**src/rtl/rf_pkg.sv**
```systemverilog
// Shared types and default sizing for the parametrised register file.
package rf_pkg;

  typedef enum logic {RF_CLEAR, RF_READY} rf_state_t;

  localparam int unsigned RF_DATA_WIDTH = 16;
  localparam int unsigned RF_DEPTH      = 64;
  localparam int unsigned RF_NUM_READ   = 2;

  // Address width for a given depth; a depth of 1 still needs one address bit.
  function automatic int unsigned rf_addr_width(input int unsigned depth);
    return (depth > 1) ? $clog2(depth) : 1;
  endfunction

endpackage

```
**src/rtl/param_register_file_if.sv**
```systemverilog
// Write/read bus of the register file: writeback drives the write side,
// decode drives the read addresses, the ALU consumes ReadData.
interface param_register_file_if
  import rf_pkg::*;
#(
  parameter int unsigned DATA_WIDTH = RF_DATA_WIDTH,
  parameter int unsigned DEPTH      = RF_DEPTH,
  parameter int unsigned NUM_READ   = RF_NUM_READ
);

  localparam int unsigned AW = rf_addr_width(DEPTH);

  logic                                WriteEnable;
  logic [AW-1:0]                       WriteAddress;
  logic [DATA_WIDTH-1:0]               WriteData;
  logic [NUM_READ-1:0][AW-1:0]         ReadAddress;
  logic [NUM_READ-1:0][DATA_WIDTH-1:0] ReadData;
  logic                                Busy;

  modport master (
    output WriteEnable, WriteAddress, WriteData, ReadAddress,
    input  ReadData, Busy
  );

  modport slave (
    input  WriteEnable, WriteAddress, WriteData, ReadAddress,
    output ReadData, Busy
  );

endinterface

```
**src/rtl/rf_read_port.sv**
```systemverilog
// One registered read port: range check, optional write forwarding, output register.
// Macro RF_WRITE_BYPASS_EN: when defined, a same-cycle write to the address
// being read is forwarded to the output; otherwise the old contents are returned.
module rf_read_port
  import rf_pkg::*;
#(
  parameter int unsigned DATA_WIDTH = RF_DATA_WIDTH,
  parameter int unsigned DEPTH      = RF_DEPTH,
  parameter int unsigned AW         = rf_addr_width(RF_DEPTH)
) (
  input  logic                  Clock,
  input  logic                  Reset,
  input  logic                  ready_i,
  input  logic [AW-1:0]         raddr_i,
  input  logic [DATA_WIDTH-1:0] rdata_raw_i,
  input  logic                  wr_en_i,
  input  logic [AW-1:0]         wr_addr_i,
  input  logic [DATA_WIDTH-1:0] wr_data_i,
  output logic [DATA_WIDTH-1:0] rdata_o
);

  localparam logic [AW:0] DEPTH_L = (AW+1)'(DEPTH);

  logic                  in_range;
  logic [DATA_WIDTH-1:0] rdata_d;
  logic [DATA_WIDTH-1:0] rdata_q;

  assign in_range = ({1'b0, raddr_i} < DEPTH_L);

`ifdef RF_WRITE_BYPASS_EN
  // Select stored data, forwarding a same-cycle write (wr_en_i is only ever in range).
  always_comb begin
    rdata_d = '0;
    if (in_range) begin
      rdata_d = rdata_raw_i;
      if (wr_en_i && (wr_addr_i == raddr_i)) begin
        rdata_d = wr_data_i;
      end
    end
  end
`else
  logic unused_wr;
  assign unused_wr = ^{wr_en_i, wr_addr_i, wr_data_i};

  // Select stored data; out-of-range addresses read as zero.
  always_comb begin
    rdata_d = '0;
    if (in_range) begin
      rdata_d = rdata_raw_i;
    end
  end
`endif

  // Output register, forced to zero during reset and the clear sweep.
  always_ff @(posedge Clock) begin
    if (Reset || !ready_i) begin
      rdata_q <= '0;
    end else begin
      rdata_q <= rdata_d;
    end
  end

  assign rdata_o = rdata_q;

endmodule

```
**src/rtl/param_register_file.sv**
```systemverilog
// Parametrised register file: one write port, NUM_READ registered read ports,
// hardware clear sweep after reset (Busy high while it runs).
// Macro RF_WRITE_BYPASS_EN selects same-cycle write forwarding in the read ports.
module param_register_file
  import rf_pkg::*;
#(
  parameter int unsigned DATA_WIDTH = RF_DATA_WIDTH,
  parameter int unsigned DEPTH      = RF_DEPTH,
  parameter int unsigned NUM_READ   = RF_NUM_READ
) (
  input  logic                 Clock,
  input  logic                 Reset,
  param_register_file_if.slave rf
);

  localparam int unsigned  AW      = rf_addr_width(DEPTH);
  localparam logic [AW:0]  DEPTH_L = (AW+1)'(DEPTH);
  localparam logic [AW-1:0] LAST   = AW'(DEPTH - 1);

  rf_state_t             state_q, state_d;
  logic [AW-1:0]         clear_ptr_q, clear_ptr_d;
  logic [DATA_WIDTH-1:0] regs_q [DEPTH];

  logic                  ready;
  logic                  wr_in_range;
  logic                  wr_commit;
  logic [DATA_WIDTH-1:0] raw [NUM_READ];
  logic [DATA_WIDTH-1:0] rdata [NUM_READ];

  assign ready       = (state_q == RF_READY);
  assign wr_in_range = ({1'b0, rf.WriteAddress} < DEPTH_L);
  assign wr_commit   = ready && rf.WriteEnable && wr_in_range;
  assign rf.Busy     = (state_q == RF_CLEAR);

  // State and sweep pointer; reset restarts the sweep from entry 0.
  always_ff @(posedge Clock) begin
    if (Reset) begin
      state_q     <= RF_CLEAR;
      clear_ptr_q <= '0;
    end else begin
      state_q     <= state_d;
      clear_ptr_q <= clear_ptr_d;
    end
  end

  // Clear sweep: advance one entry per cycle, leave after the last entry.
  always_comb begin
    state_d     = state_q;
    clear_ptr_d = clear_ptr_q;
    if (state_q == RF_CLEAR) begin
      clear_ptr_d = clear_ptr_q + AW'(1);
      if (clear_ptr_q == LAST) begin
        state_d     = RF_READY;
        clear_ptr_d = '0;
      end
    end
  end

  // Storage: sweep writes zero, otherwise the write port updates in-range entries.
  always_ff @(posedge Clock) begin
    if (!Reset) begin
      if (state_q == RF_CLEAR) begin
        regs_q[clear_ptr_q] <= '0;
      end else if (wr_commit) begin
        regs_q[rf.WriteAddress] <= rf.WriteData;
      end
    end
  end

  // Raw array lookup per read port; range masking happens in the port.
  always_comb begin
    for (int unsigned i = 0; i < NUM_READ; i++) begin
      raw[i] = regs_q[rf.ReadAddress[i]];
    end
  end

  for (genvar g = 0; g < NUM_READ; g++) begin : g_port
    rf_read_port #(
      .DATA_WIDTH (DATA_WIDTH),
      .DEPTH      (DEPTH),
      .AW         (AW)
    ) u_port (
      .Clock       (Clock),
      .Reset       (Reset),
      .ready_i     (ready),
      .raddr_i     (rf.ReadAddress[g]),
      .rdata_raw_i (raw[g]),
      .wr_en_i     (wr_commit),
      .wr_addr_i   (rf.WriteAddress),
      .wr_data_i   (rf.WriteData),
      .rdata_o     (rdata[g])
    );
  end

  // Pack per-port registers onto the bus.
  always_comb begin
    for (int unsigned i = 0; i < NUM_READ; i++) begin
      rf.ReadData[i] = rdata[i];
    end
  end

endmodule

```
**src/flat_wrapper.sv**
```systemverilog
// flat-port wrapper written by rule: the top's interface ports become plain ports
module param_register_file_flat import rf_pkg::*;
#(
  parameter int unsigned DATA_WIDTH = RF_DATA_WIDTH,
  parameter int unsigned DEPTH      = RF_DEPTH,
  parameter int unsigned NUM_READ   = RF_NUM_READ
)
  (Clock, Reset, rf_WriteEnable, rf_WriteAddress, rf_WriteData, rf_ReadAddress, rf_ReadData, rf_Busy);
  param_register_file_if #(.DATA_WIDTH(DATA_WIDTH), .DEPTH(DEPTH), .NUM_READ(NUM_READ)) rf_i ();
  input  logic Clock;
  input  logic Reset;
  input wire logic [$bits(rf_i.WriteEnable)-1:0] rf_WriteEnable;
  input wire logic [$bits(rf_i.WriteAddress)-1:0] rf_WriteAddress;
  input wire logic [$bits(rf_i.WriteData)-1:0] rf_WriteData;
  input wire logic [$bits(rf_i.ReadAddress)-1:0] rf_ReadAddress;
  output wire logic [$bits(rf_i.ReadData)-1:0] rf_ReadData;
  output wire logic [$bits(rf_i.Busy)-1:0] rf_Busy;
  assign rf_i.WriteEnable = rf_WriteEnable;
  assign rf_i.WriteAddress = rf_WriteAddress;
  assign rf_i.WriteData = rf_WriteData;
  assign rf_i.ReadAddress = rf_ReadAddress;
  assign rf_ReadData = rf_i.ReadData;
  assign rf_Busy = rf_i.Busy;
  param_register_file #(.DATA_WIDTH(DATA_WIDTH), .DEPTH(DEPTH), .NUM_READ(NUM_READ)) u_core (.Clock(Clock), .Reset(Reset), .rf(rf_i));
endmodule
```
**config.mk**
```make
export PLATFORM = asap7
export DESIGN_NAME = param_register_file_flat
export DESIGN_NICKNAME = d
export VERILOG_FILES = /design/src/rtl/rf_pkg.sv /design/src/rtl/param_register_file_if.sv /design/src/rtl/rf_read_port.sv /design/src/rtl/param_register_file.sv /design/src/flat_wrapper.sv
export SDC_FILE = /design/constraint.sdc
export NUM_CORES = 1
export LEC_CHECK = 0
export ABC_AREA = 1
export BUFFER_PORTS_ARGS = -buffer_cell BUFx2_ASAP7_75t_R
export CAP_MARGIN = 30
export CORE_ASPECT_RATIO = 0.6
export CORE_MARGIN = 0.75
export CORE_UTILIZATION = 60
export CORNER = TC
export DETAILED_ROUTE_END_ITERATION = 6
export HOLD_SLACK_MARGIN = 5.0
export PLACE_DENSITY = 0.79
export SYNTH_ARGS = -nofsm -noshare
export SYNTH_HDL_FRONTEND = slang
export SYNTH_SLANG_ARGS = --single-unit
```
**constraint.sdc**
```tcl
# times in ps, capacitances in fF
create_clock -name Clock -period 460 [get_ports Clock]
set_input_delay 23 -clock Clock [delete_from_list [all_inputs] [get_ports Clock]]
set_output_delay 23 -clock Clock [all_outputs]
set_load 5 [all_outputs]
```
* After elaboration in Yosys (flattened, before gate mapping)
Memory sizes are Yosys's and may differ from the RTL's. A register that Yosys moved wholly into a read port is not among the register bits.
Cells that the tools add are included.
** Word-level totals
- Memories :: 1
- Logic and storage cells :: 23
- Output and inout bits :: 33
- Memory bits (writable) :: 1024
- Register bits after elaboration :: 7
** Memory list
- u_core.regs_q :: depth 64, width 16, rd ports 2, clocked after memory_dff 2, wr ports 1, RTL line param_register_file.sv:22 : logic [DATA_WIDTH-1:0] regs_q [DEPTH];
** Operators by class
- Eq/ne operators :: 1
- Bitwise logic cells :: 1
- Multiplexer cells :: 13
- Add/sub/neg operators :: 1
- Reduce and logical (&&, ||, !) cells :: 4
** Operator list (count)
- $mux 16 :: 1
- $reduce_or 16->1 :: 1
- $mux 6 :: 2
- $mux 1 :: 10
- $add 6x1->6 const B :: 1
- $eq 6x6->1 const B :: 1
- $logic_and 1x1->1 :: 1
- $logic_not 1->1 :: 1
- $logic_or 1x1->1 :: 1
- $not 1->1 :: 1

* Longest topological paths before layout
Gate-level depths: netlist of the first run.
- Word-level depth :: 7
- Gate-level depth with buffers :: 14

* Cells and area by module
Synthesis of the first run repeated with hierarchy kept, for this count alone.
** Second synthesis, totals
- Cells, all modules :: 9801
- Area total of the unflattened synthesis :: 1221.600 um^2
** By module, submodules not included
- param_register_file :: cells each 9665, area an instance 1199.847 um^2, times used 1
- rf_read_port :: cells each 68, area an instance 10.877 um^2, times used 2

* Worst setup path after synthesis of the first run
No wires, ideal clock.
- Path kind :: reg2reg
- Start :: register u_core.state_q, in the netlist u_core.ready
- End :: memory u_core.regs_q[33][10] in the netlist's numbering
- Arrival time :: 401.0 ps
- Buffers on the path :: 2
- Setup slack :: 37.8 ps
- Stages on the path, launching flop included :: 11
- Cells stage by stage :: DFFHQNx1 NOR2x2 NAND2x2 BUFx6f AOI211x1 NAND2x1 INVx2 NAND2x1 BUFx3 NOR2x1 AOI21x1
** Between the ends
- Longest elaborated chain between the ends :: 7
** Ends and longest elaborated chain
- start, declared :: RTL line param_register_file.sv:20 : rf_state_t state_q, state_d;
- start signal, assigned :: RTL line param_register_file.sv:41 : state_q <= state_d;
- $logic_and 1x1->1 :: RTL line param_register_file.sv:32 : assign wr_commit = ready && rf.WriteEnable && wr_in_range;
- $mux 1 :: RTL line param_register_file.sv:64 : end else if (wr_commit) begin
- $mux 1 :: RTL line param_register_file.sv:62 : if (state_q == RF_CLEAR) begin
- $mux 1 :: RTL line param_register_file.sv:61 : if (!Reset) begin
- $mux 1 (not written as such) :: RTL line param_register_file.sv:65 : regs_q[rf.WriteAddress] <= rf.WriteData;
- $reduce_or 16->1 (no source line)
- $mux 16 (no source line) (tied with other cells)
- end, declared :: RTL line param_register_file.sv:22
Parallel ways exist; a longest one is shown, timed or not.

* Worst setup path in the final report of the first run
- Start :: register u_core.state_q, in the netlist u_core.ready
- End :: memory u_core.regs_q[40][0] in the netlist's numbering
The elaborated chain is that of the path after synthesis.

==> run summary, run 1 <==
maximum vdd drop = 5790 µV
Fin Setup TNS = 0 ps
Remaining DRCs = 0
Max Fclk = 2200 MHz
num ports = 70
Syn-to-layout area delta = 2.31%
Post-synth top cells = NAND2x1 (1685), AOI21x1 (1606), NOR2x1 (1575), OAI21x1 (1076), DFFHQNx1 (1063)
fin. max-slew vios = 0
Vias/cell = 8.75
RR Startpoint = u_core.ready
slowest cell on the critical path = NAND2x1
vias in the first global route = 66065
status = finished clean
pin count of the biggest net entering global routing = 71
Synth top area share = 29.9%
Initial Util = 60.2%
MaxCap Viol Count = 0
final WL = 28100 µm
final hold slack = 18.8 ps
nets@finish = 8366
DRT antenna net count = 0
GP Congestion = 0.630
post-synthesis async set-or-reset flop share = 0%
slew margin rel. = 5.02%
Initial DRT Pass Iterations = 6
Leak = 0.929 µW
placed cell count = 8605
r2r endpoint = u_core.regs_q[40][0]
Critical Path, Cell by Cell = NOR2x2, NAND2x2, NOR2x1, AOI21x1, NOR2x1, NAND2x1, INVx2, NAND2x1, BUFx6f, NOR2x1, AOI21x1
post-synthesis sequential area ratio = 29.9%
Hold Path Class = in -> reg
Reg2Reg Setup Slack = 4 ps
H-tree Lvls = 2
Max Root-Sink Buffers = 3
dpl cell area = 0.00103 mm²
synth warn = 1
final period utilization = 99.0%
Core ar. = 0.00172 mm²
Multi-input gate area = 653 µm²
leading post-synthesis cells by cell area = DFFHQNx1 (30%), AOI21x1 (18%), NAND2x1 (14%)
CP endpoint kind = flop
gr usage total = 17.7%
Req. time, crit path = 537 ps
Syn Nets = 8683
Hold Path Cell Cnt = 5
drt wl/cell = 3.21 µm
Crit path arrival time = 533 ps
CP startpoint kind = flop
FF-to-FF path depth = 11
Setup CP Type = reg -> reg
Hold Path End = u_core.regs_q[9][0]
DIE HEIGHT = 33.7 µm
Finish-stage setup viols = 0
Tightest Pin Transition = 304 ps
full die area = 0.00186 mm²
chip width = 55.2 µm
CTS buffer count = 53
post-synthesis cell count = 8646
Post-Place Worst Slack = 4.98 ps
# diodes = 0
Crit path top cell by count = NOR2x1
total area of sequential cells = 310 µm²
cell area after layout = 0.00106 mm²
CTS sink cnt = 1063
share of layout cells above drive strength 1 = 9.26%
min-delay src = rf_WriteData[0]
first-pass GRT wire length = 40800 µm
number of I/O port buffers = 69
Netlist cell types = 28
row count = 119
# fillers = 8646
Final Non-Filler Cells = 8728
minimum clock period = 456 ps
Crit path largest cell delay = 69 ps
Clk pin slew, worst setup/hold paths = 19 ps
Synth area leader = DFFHQNx1
vias = 76355
PwrDens = 6080 mW/mm²
Crit Path Max Fanout = 13
most numerous cell in the Yosys netlist = NAND2x1
Clock Skew = 17.0 ps
CTS Root Cell = BUFx16f
#FFs+latches synth = 1063
post-synthesis instance area = 0.00104 mm²
initial detailed-routing violation count = 1345
RSZ-0062 raised after global routing = no
syn_area_per_cell = 0.120 µm²
CTS tree = built
setup slack after layout = 4.49 ps
Fin. Hold Viols = 0
total grt overflow = 0
top_reg_cell synth = DFFHQNx1
Skew-Pair Late Insertion Delay = 107 ps
post-detail-place hpwl = 18600 µm
==> sequential cells by signal, summed over array words and instances (netlist names) <==
register,cells
u_core.g_port.u_port.rdata_o,32
u_core.regs_q,1024
u_core.ready,1
u_core.clear_ptr_q,6
==> critical path, delay by kind of cell (launching register included) <==
kind | cells | cell delay (ps)
AND/OR/NAND/NOR | 7 | 237
buffers and inverters | 2 | 80
flip-flops | 1 | 63
AO/OA/AOI/OAI | 2 | 38
==> routing by layer <==
layer	up-vias	routed length, µm	global-route usage [%]
M1	27386	-	-
M2	42008	9330	43.2
M3	6463	12700	33.4
M4	481	5340	7.75
M5	17	618	2.51
M6	0	79	0.303
M7	-	0	0
==> stage by stage <==
| step | utilization [%] | total power [µW] |
|---|---|---|
| global route | 61.6 | 6550 |
| detailed placement | 59.7 | 4100 |
| floorplan | - | 3930 |
| finish | 61.6 | 6450 |
| global placement | 59.7 | 4090 |
| CTS | 61.5 | 6410 |
==> repair_timing <==
item	in CTS	in global routing
setup buffers	0	9
hold buffers	19	0
endpoints found under the setup margin	0	100
gates resized for setup	0	6
endpoints found under the hold margin	52	0
==> cells by family (layout without fill, tap and decap cells) <==
| kind of cell | after synthesis | in the layout | share of synthesized area [%] |
|---|---|---|---|
| simple gates | 3507 | 3507 | 29.7 |
| buf+inv | 1038 | 761 | 7.13 |
| compound gates | 3038 | 3038 | 33.3 |
| flops | 1063 | 1063 | 29.9 |
==> final cells by class <==
class / count / share of cell area, %
well taps: 359 / 0.987
repair buffers: 415 / 4.33
inverters: 251 / 1.09
clock buffers: 87 / 2.74
clock inverters: 8 / 0.0605
flip-flops and latches: 1063 / 29.2
multi-input cells: 6545 / 61.6
==> power by group <==
| group | internal (µW) | switching, µW | leakage (µW) |
|---|---|---|---|
| clock | 1400 | 1010 | 0.0470 |
| sequential | 2870 | 111 | 0.227 |
| combinational | 339 | 713 | 0.655 |
==> layout by cell type (no fill, tap or decap), types with 2 or more instances in the layout <==
cell type	netlist	routed
NOR2x2	7	7
INVx2	7	8
NAND2x2	7	8
OA21x2	24	24
AOI21x1	1606	1606
AND2x2	201	201
BUFx3	122	168
BUFx24	0	54
BUFx2	580	88
AOI22x1	3	3
OAI22x1	9	9
BUFx8	0	4
INVx5	0	2
BUFx10	0	27
DFFHQNx1	1063	1063
NAND2x1	1685	1684
OR2x2	3	3
INVx3	1	10
BUFx4f	5	7
OAI21x1	1076	1076
NOR2x1	1575	1575
AND3x1	26	26
INVx4	1	9
INVx1	242	230
BUFx16f	0	5
BUFx6f	16	147
AO21x1	319	319
==> worst max-delay path by stage <==
stage / endpoint / depth (start not counted) / from
after floorplan: u_core.regs_q[33][10] / 10 / u_core.ready
after global placement: u_core.regs_q[28][6] / 11 / u_core.ready
after detailed placement: u_core.regs_q[28][5] / 11 / u_core.ready
after CTS: u_core.regs_q[44][14] / 11 / u_core.ready
after global routing: u_core.regs_q[55][5] / 11 / u_core.ready
final: u_core.regs_q[40][0] / 11 / u_core.ready
No activity file was read; power rests on OpenSTA's default activity.
==> run 2: changes to the inputs <==
ABC_AREA = unset   (was 1)
==> run 2 against run 1 <==
  * Die area fell by 16%
  * Sequential cell count did not move
  * Clock-buffer cell count fell by 5
  * Critical path type unchanged
  * Largest power group unchanged
==> run summary, run 2 <==
gr usage total = 18.5% (was 17.7%)
vias = 67161 (was 76355)
CTS sink cnt = 1063 (unchanged)
Final Non-Filler Cells = 7261 (was 8728)
Syn Nets = 7278 (was 8683)
CTS Root Cell = BUFx16f (unchanged)
first-pass GRT wire length = 35200 µm (was 40800 µm)
PwrDens = 7290 mW/mm² (was 6080 mW/mm²)
minimum clock period = 434 ps (was 456 ps)
most frequent cells in the layout = NAND2x1 (1224), AO21x1 (1065), DFFHQNx1 (1063) (was NAND2x1 (1684), AOI21x1 (1606), NOR2x1 (1575))
chip width = 50.4 µm (was 55.2 µm)
post-synthesis async set-or-reset flop share = 0% (unchanged)
CP endpoint kind = flop (unchanged)
Tightest Pin Transition = 270 ps (was 304 ps)
leading post-synthesis cells by cell area = DFFHQNx1 (36%), NAND2x1 (12%), AO21x1 (11%) (was DFFHQNx1 (30%), AOI21x1 (18%), NAND2x1 (14%))
fin. max-slew vios = 0 (unchanged)
Vias/cell = 9.25 (was 8.75)
post-synthesis cell count = 7241 (was 8646)
CTS buffer count = 51 (was 53)
Remaining DRCs = 0 (unchanged)
Fin Setup TNS = 0 ps (unchanged)
DIE HEIGHT = 30.8 µm (was 33.7 µm)
most common cell after layout, fill and taps aside = NAND2x1 (unchanged)
initial detailed-routing violation count = 2052 (was 1345)
CP startpoint kind = flop (unchanged)
DRT antenna net count = 0 (unchanged)
Req. time, crit path = 554 ps (was 537 ps)
share of layout cells above drive strength 1 = 22.7% (was 9.26%)
final period utilization = 94.3% (was 99.0%)
Skew-Pair Late Insertion Delay = 102 ps (was 107 ps)
Largest Register = u_core.regs_q (unchanged)
Netlist cell types = 37 (was 28)
Initial Util = 60.4% (was 60.2%)
Clock Skew = 15.8 ps (was 17.0 ps)
vias in the first global route = 56102 (was 66065)
H-tree Lvls = 2 (unchanged)
final WL = 25000 µm (was 28100 µm)
synth warn = 1 (unchanged)
MaxCap Viol Count = 0 (unchanged)
Fin. Hold Viols = 0 (unchanged)
maximum vdd drop = 11900 µV (was 5790 µV)
top_reg_cell synth = DFFHQNx1 (unchanged)
Crit path arrival time = 528 ps (was 533 ps)
Setup CP Type = reg -> reg (unchanged)
syn_area_per_cell = 0.119 µm² (was 0.120 µm²)
Finish-stage setup viols = 0 (unchanged)
Max Fclk = 2300 MHz (was 2200 MHz)
total grt overflow = 0 (unchanged)
Initial DRT Pass Iterations = 7 (was 6)
Syn-to-layout area delta = 2.48% (was 2.31%)
nets@finish = 6986 (was 8366)
post-synthesis sequential area ratio = 36.0% (was 29.9%)
num ports = 70 (unchanged)
drt wl/cell = 3.44 µm (was 3.21 µm)
Largest register FFs = 1024 (unchanged)
RSZ-0062 raised after global routing = no (unchanged)
# diodes = 0 (unchanged)
Synth top area share = 36.0% (was 29.9%)
Core ar. = 0.00143 mm² (was 0.00172 mm²)
Crit Path Max Fanout = 32 (was 13)
Post-CTS Setup Inserts = 0 (unchanged)
Max Root-Sink Buffers = 3 (unchanged)
post-synthesis instance area = 861 µm² (was 0.00104 mm²)
CTS tree = built (unchanged)
GP Congestion = 0.646 (was 0.630)
Clk pin slew, worst setup/hold paths = 19 ps (about the same)
pin count of the biggest net entering global routing = 82 (was 71)
#FFs+latches synth = 1063 (unchanged)
placed cell count = 7140 (was 8605)
post-detail-place hpwl = 16700 µm (was 18600 µm)
Hold Path Class = in -> reg (unchanged)
full die area = 0.00156 mm² (was 0.00186 mm²)
row count = 108 (was 119)
status = finished clean (unchanged)
cell area after layout = 883 µm² (was 0.00106 mm²)
Leak = 0.837 µW (was 0.929 µW)
Post-synth top cells = NAND2x1 (1224), AO21x1 (1065), DFFHQNx1 (1063), NOR2x1 (877), OA211x2 (652) (was NAND2x1 (1685), AOI21x1 (1606), NOR2x1 (1575), OAI21x1 (1076), DFFHQNx1 (1063))
slew margin rel. = 15.5% (was 5.02%)
most numerous cell in the Yosys netlist = NAND2x1 (unchanged)
Synth area leader = DFFHQNx1 (unchanged)
dpl cell area = 850 µm² (was 0.00103 mm²)
number of I/O port buffers = 69 (unchanged)
==> run 2: layer usage <==
metal  share of wire, %  wire length [µm]  global-route usage [%]  up-vias
M1                    -                 -                       -    23934
M2                   32              8090                    43.9    35859
M3                   41             10100                    31.4     6764
M4                   24              6050                    13.3      544
M5                  2.2               561                    2.59       58
M6                 0.58               145                   0.831        2
M7                    0                 0                       0        -
==> run 2: per-stage QoR <==
stage / worst slack, ps / total power, µW / hold slack (ps) / utilization (%)
after global placement: 34.5 / 4070 / 51.8 / 59.7
after detailed placement: 36.9 / 4080 / 52.1 / 59.7
after CTS: 58.3 / 6400 / 5.78 / 61.9
final: 26.0 / 6440 / 14.2 / 61.9
after global routing: 23.7 / 6520 / 11.1 / 61.9
after floorplan: 81.0 / 3930 / 42.3 / -
==> run 2: area by class of cell <==
| cell class | count | area [µm²] |
|---|---|---|
| Clock buffer | 82 | 29.2 |
| Clock inverter | 12 | 1.02 |
| Fill cell | 6922 | 543 |
| Inverter | 575 | 25.2 |
| Multi-Input combinational cell | 4903 | 471 |
| Sequential cell | 1063 | 310 |
| Tap cell | 271 | 7.90 |
| Timing Repair Buffer | 355 | 37.8 |
==> run 2: worst paths after layout <==
path / start / to / slack (ps) / depth (start not counted)
max reg2reg: u_core.ready / u_core.regs_q[3][1] / 26 / 8
min reg2reg: u_core.regs_q[45][6] / u_core.regs_q[45][6] / 52 / 1
min: rf_WriteData[11] / u_core.regs_q[3][11] / 14 / 3
max: u_core.ready / u_core.regs_q[3][1] / 26 / 8
==> run 2: power by group <==
group,internal [µW],leakage [µW],switching (µW)
sequential,2940,0.229,148
clock,1430,0.0481,990
combinational,456,0.559,469
==> run 2: critical path, stage by stage (launching register included) <==
cell and delay, ps:
DFFHQNx1 56, NOR2x1 25, BUFx3 42, AO21x1 47, AND4x1 73, BUFx3 38
AND3x4 49, NOR2x1 30, AO21x1 27
==> run 2: timing repair <==
| item | CTS | global route |
|---|---|---|
| hold endpoints to repair | 105 | 0 |
| hold buffers | 27 | 0 |
| gates resized for setup | 0 | 0 |
==> run 2: cells by family (layout without fill, tap and decap cells) <==
family                 after synthesis  in the layout  share of synthesized area (%)
AND/OR/NAND/NOR                   2627           2627                           27.5
AO/OA/AOI/OAI                     2274           2274                           27.2
buffers and inverters             1275           1024                           9.28
flip-flops                        1063           1063                           36.0
XOR/XNOR                             2              2                         0.0372
==> run 3: changes to the inputs <==
CORE_ASPECT_RATIO = unset   (was 0.6)
==> run 3 against run 2 <==
  * Worst setup slack gained 6.9 ps
  * Clock skew shrank 0.37 ps
  * Cell area shrank 0.38%
  * Final cell count grew 1.3%
  * Critical path depth is the same
  * Utilization shrank 0.49 points
  * Sequential cell count is the same
  * Register-to-register slack gained 7 ps
  * Clock power shrank 13%
  * Routed wire length shrank 4.5%
  * Global-route usage shrank 0.79 points
  * Total power shrank 5.1%
  * Critical path type unchanged
  * Largest cell class unchanged
==> run summary, run 3 (synthesis results as in run 2) <==
CTS tree = built (unchanged)
Remaining DRCs = 0 (unchanged)
RSZ-0062 raised after global routing = no (unchanged)
Post-CTS Resized = 0 (unchanged)
final period utilization = 92.8% (was 94.3%)
vias in the first global route = 55748 (was 56102)
Initial Util = 60.2% (was 60.4%)
MaxCap Viol Count = 0 (unchanged)
number of I/O port buffers = 69 (unchanged)
GP Congestion = 0.619 (was 0.646)
DIE HEIGHT = 39.4 µm (was 30.8 µm)
first-pass GRT wire length = 33900 µm (was 35200 µm)
Hold Path Class = in -> reg (unchanged)
drt wl/cell = 3.25 µm (was 3.44 µm)
Tightest Pin Transition = 238 ps (was 270 ps)
most frequent cells in the layout = NAND2x1 (1224), AO21x1 (1065), DFFHQNx1 (1063) (unchanged)
# diodes = 0 (unchanged)
Leak = 0.824 µW (was 0.837 µW)
Clk pin slew, worst setup/hold paths = 19 ps (about the same)
Largest Register = u_core.regs_q (unchanged)
Fin Setup TNS = 0 ps (unchanged)
# fillers = 7127 (was 6922)
Max Fclk = 2340 MHz (was 2300 MHz)
final WL = 23900 µm (was 25000 µm)
placed cell count = 7213 (was 7140)
vias = 66044 (was 67161)
full die area = 0.00155 mm² (was 0.00156 mm²)
num ports = 70 (unchanged)
Clock Skew = 15.4 ps (was 15.8 ps)
Post-CTS Setup Inserts = 0 (unchanged)
CTS Root Cell = BUFx8 (was BUFx16f)
DRT antenna net count = 0 (unchanged)
dpl cell area = 851 µm² (was 850 µm²)
Net Sw Frac = 26.2% (was 25.0%)
fin. max-slew vios = 0 (unchanged)
share of layout cells above drive strength 1 = 22.9% (was 22.7%)
CTS buffer count = 56 (was 51)
maximum vdd drop = 5260 µV (was 11900 µV)
Req. time, crit path = 559 ps (was 554 ps)
Largest register FFs = 1024 (unchanged)
NetSw = 1600 µW (was 1610 µW)
most common cell after layout, fill and taps aside = NAND2x1 (unchanged)
Skew-Pair Late Insertion Delay = 118 ps (was 102 ps)
Clk pwr share = 34.4% (was 37.6%)
slew margin rel. = 25.5% (was 15.5%)
minimum clock period = 427 ps (was 434 ps)
total power = 6110 µW (was 6440 µW)
CTS sink cnt = 1063 (unchanged)
post-detail-place hpwl = 15600 µm (was 16700 µm)
Fin. Hold Viols = 0 (unchanged)
pin count of the biggest net entering global routing = 120 (was 82)
Vias/cell = 8.98 (was 9.25)
Max Root-Sink Buffers = 3 (unchanged)
Crit Path Max Fanout = 20 (was 32)
CP endpoint kind = flop (unchanged)
nets@finish = 6992 (was 6986)
Setup CP Type = reg -> reg (unchanged)
PwrDens = 6940 mW/mm² (was 7290 mW/mm²)
gr usage total = 17.7% (was 18.5%)
Flop pwr share = 50.6% (was 48.0%)
Int Pwr = 4500 µW (was 4830 µW)
Initial DRT Pass Iterations = 7 (unchanged)
Crit path arrival time = 526 ps (was 528 ps)
row count = 140 (was 108)
total grt overflow = 0 (unchanged)
Syn-to-layout area delta = 2.08% (was 2.48%)
status = finished clean (unchanged)
chip width = 39.4 µm (was 50.4 µm)
Core ar. = 0.00143 mm² (about the same)
combinational power share = 15.0% (was 14.4%)
initial detailed-routing violation count = 1947 (was 2052)
Finish-stage setup viols = 0 (unchanged)
H-tree Lvls = 2 (unchanged)
CP startpoint kind = flop (unchanged)
Final Non-Filler Cells = 7352 (was 7261)
cell area after layout = 879 µm² (was 883 µm²)
## run 3: cell types whose count changed in the layout (fill, tap and decap cells not counted), moves of 3 or more
cell and delta:
BUFx8 +5, BUFx3 +15, BUFx10 +3, BUFx4f +6, BUFx16f +48, BUFx24 -50
BUFx6f -26, BUFx2 +7
## run 3: critical path, cell delays in order (launching register included)
cell	delay, ps
DFFHQNx1	58
BUFx3	33
OR2x6	33
OR4x1	49
AOI221x1	63
AND3x2	82
BUFx6f	43
NOR2x1	15
AO21x1	23
## run 3: area by class of cell
type | instances | area [µm²] | area share [%]
Sequential cell | 1063 | 310 | 35.3
Clock buffer | 89 | 23.8 | 2.71
Timing Repair Buffer | 356 | 37.0 | 4.21
Inverter | 575 | 25.2 | 2.87
Multi-Input combinational cell | 4903 | 471 | 53.6
Clock inverter | 15 | 1.55 | 0.176
Tap cell | 351 | 10.2 | 1.16
## run 3: what timing repair did
item                                    4_1_cts  5_1_grt
hold buffers                                 35        0
endpoints found under the setup margin        0        0
endpoints found under the hold margin       461        0
## run 3: stage by stage
step	util [%]	worst slack [ps]	hold slack (ps)
finish	61.4	33.0	9.32
global route	61.4	26.9	7.24
CTS	61.4	42.2	5.03
detailed placement	59.5	46.2	52.2
global placement	59.5	50.6	51.8
floorplan	-	81.0	42.3
## run 3: worst paths after layout
path | startpoint | end | slack, ps | cells past startpoint
worst max-delay path | u_core.ready | u_core.regs_q[14][12] | 33 | 8
worst min-delay path | rf_ReadAddress[4] | u_core.g_port[0].u_port.rdata_o[5] | 9 | 4
worst max register to register | u_core.ready | u_core.regs_q[14][12] | 33 | 8
worst min register to register | u_core.regs_q[43][11] | u_core.regs_q[43][11] | 52 | 1
## run 3: routing by layer
metal	part of all wire (%)	wire length [µm]	GRT usage, %	vias to the layer above
M6	0.21	50	0.111	0
M5	3.5	847	4.01	40
M4	19	4450	6.83	569
M1	-	-	-	23951
M7	0	0	0	-
M2	31	7350	40.2	35399
M3	47	11200	35.4	6085
## run 3: power groups by stage
stage	logic [µW]	clock network, µW	registers [µW]
3_5_place_dp	893	0	3180
2_1_floorplan	765	0	3170
6_report	918	2100	3090
4_1_cts	902	2090	3090
5_1_grt	945	2160	3090
3_3_place_gp	883	0	3180
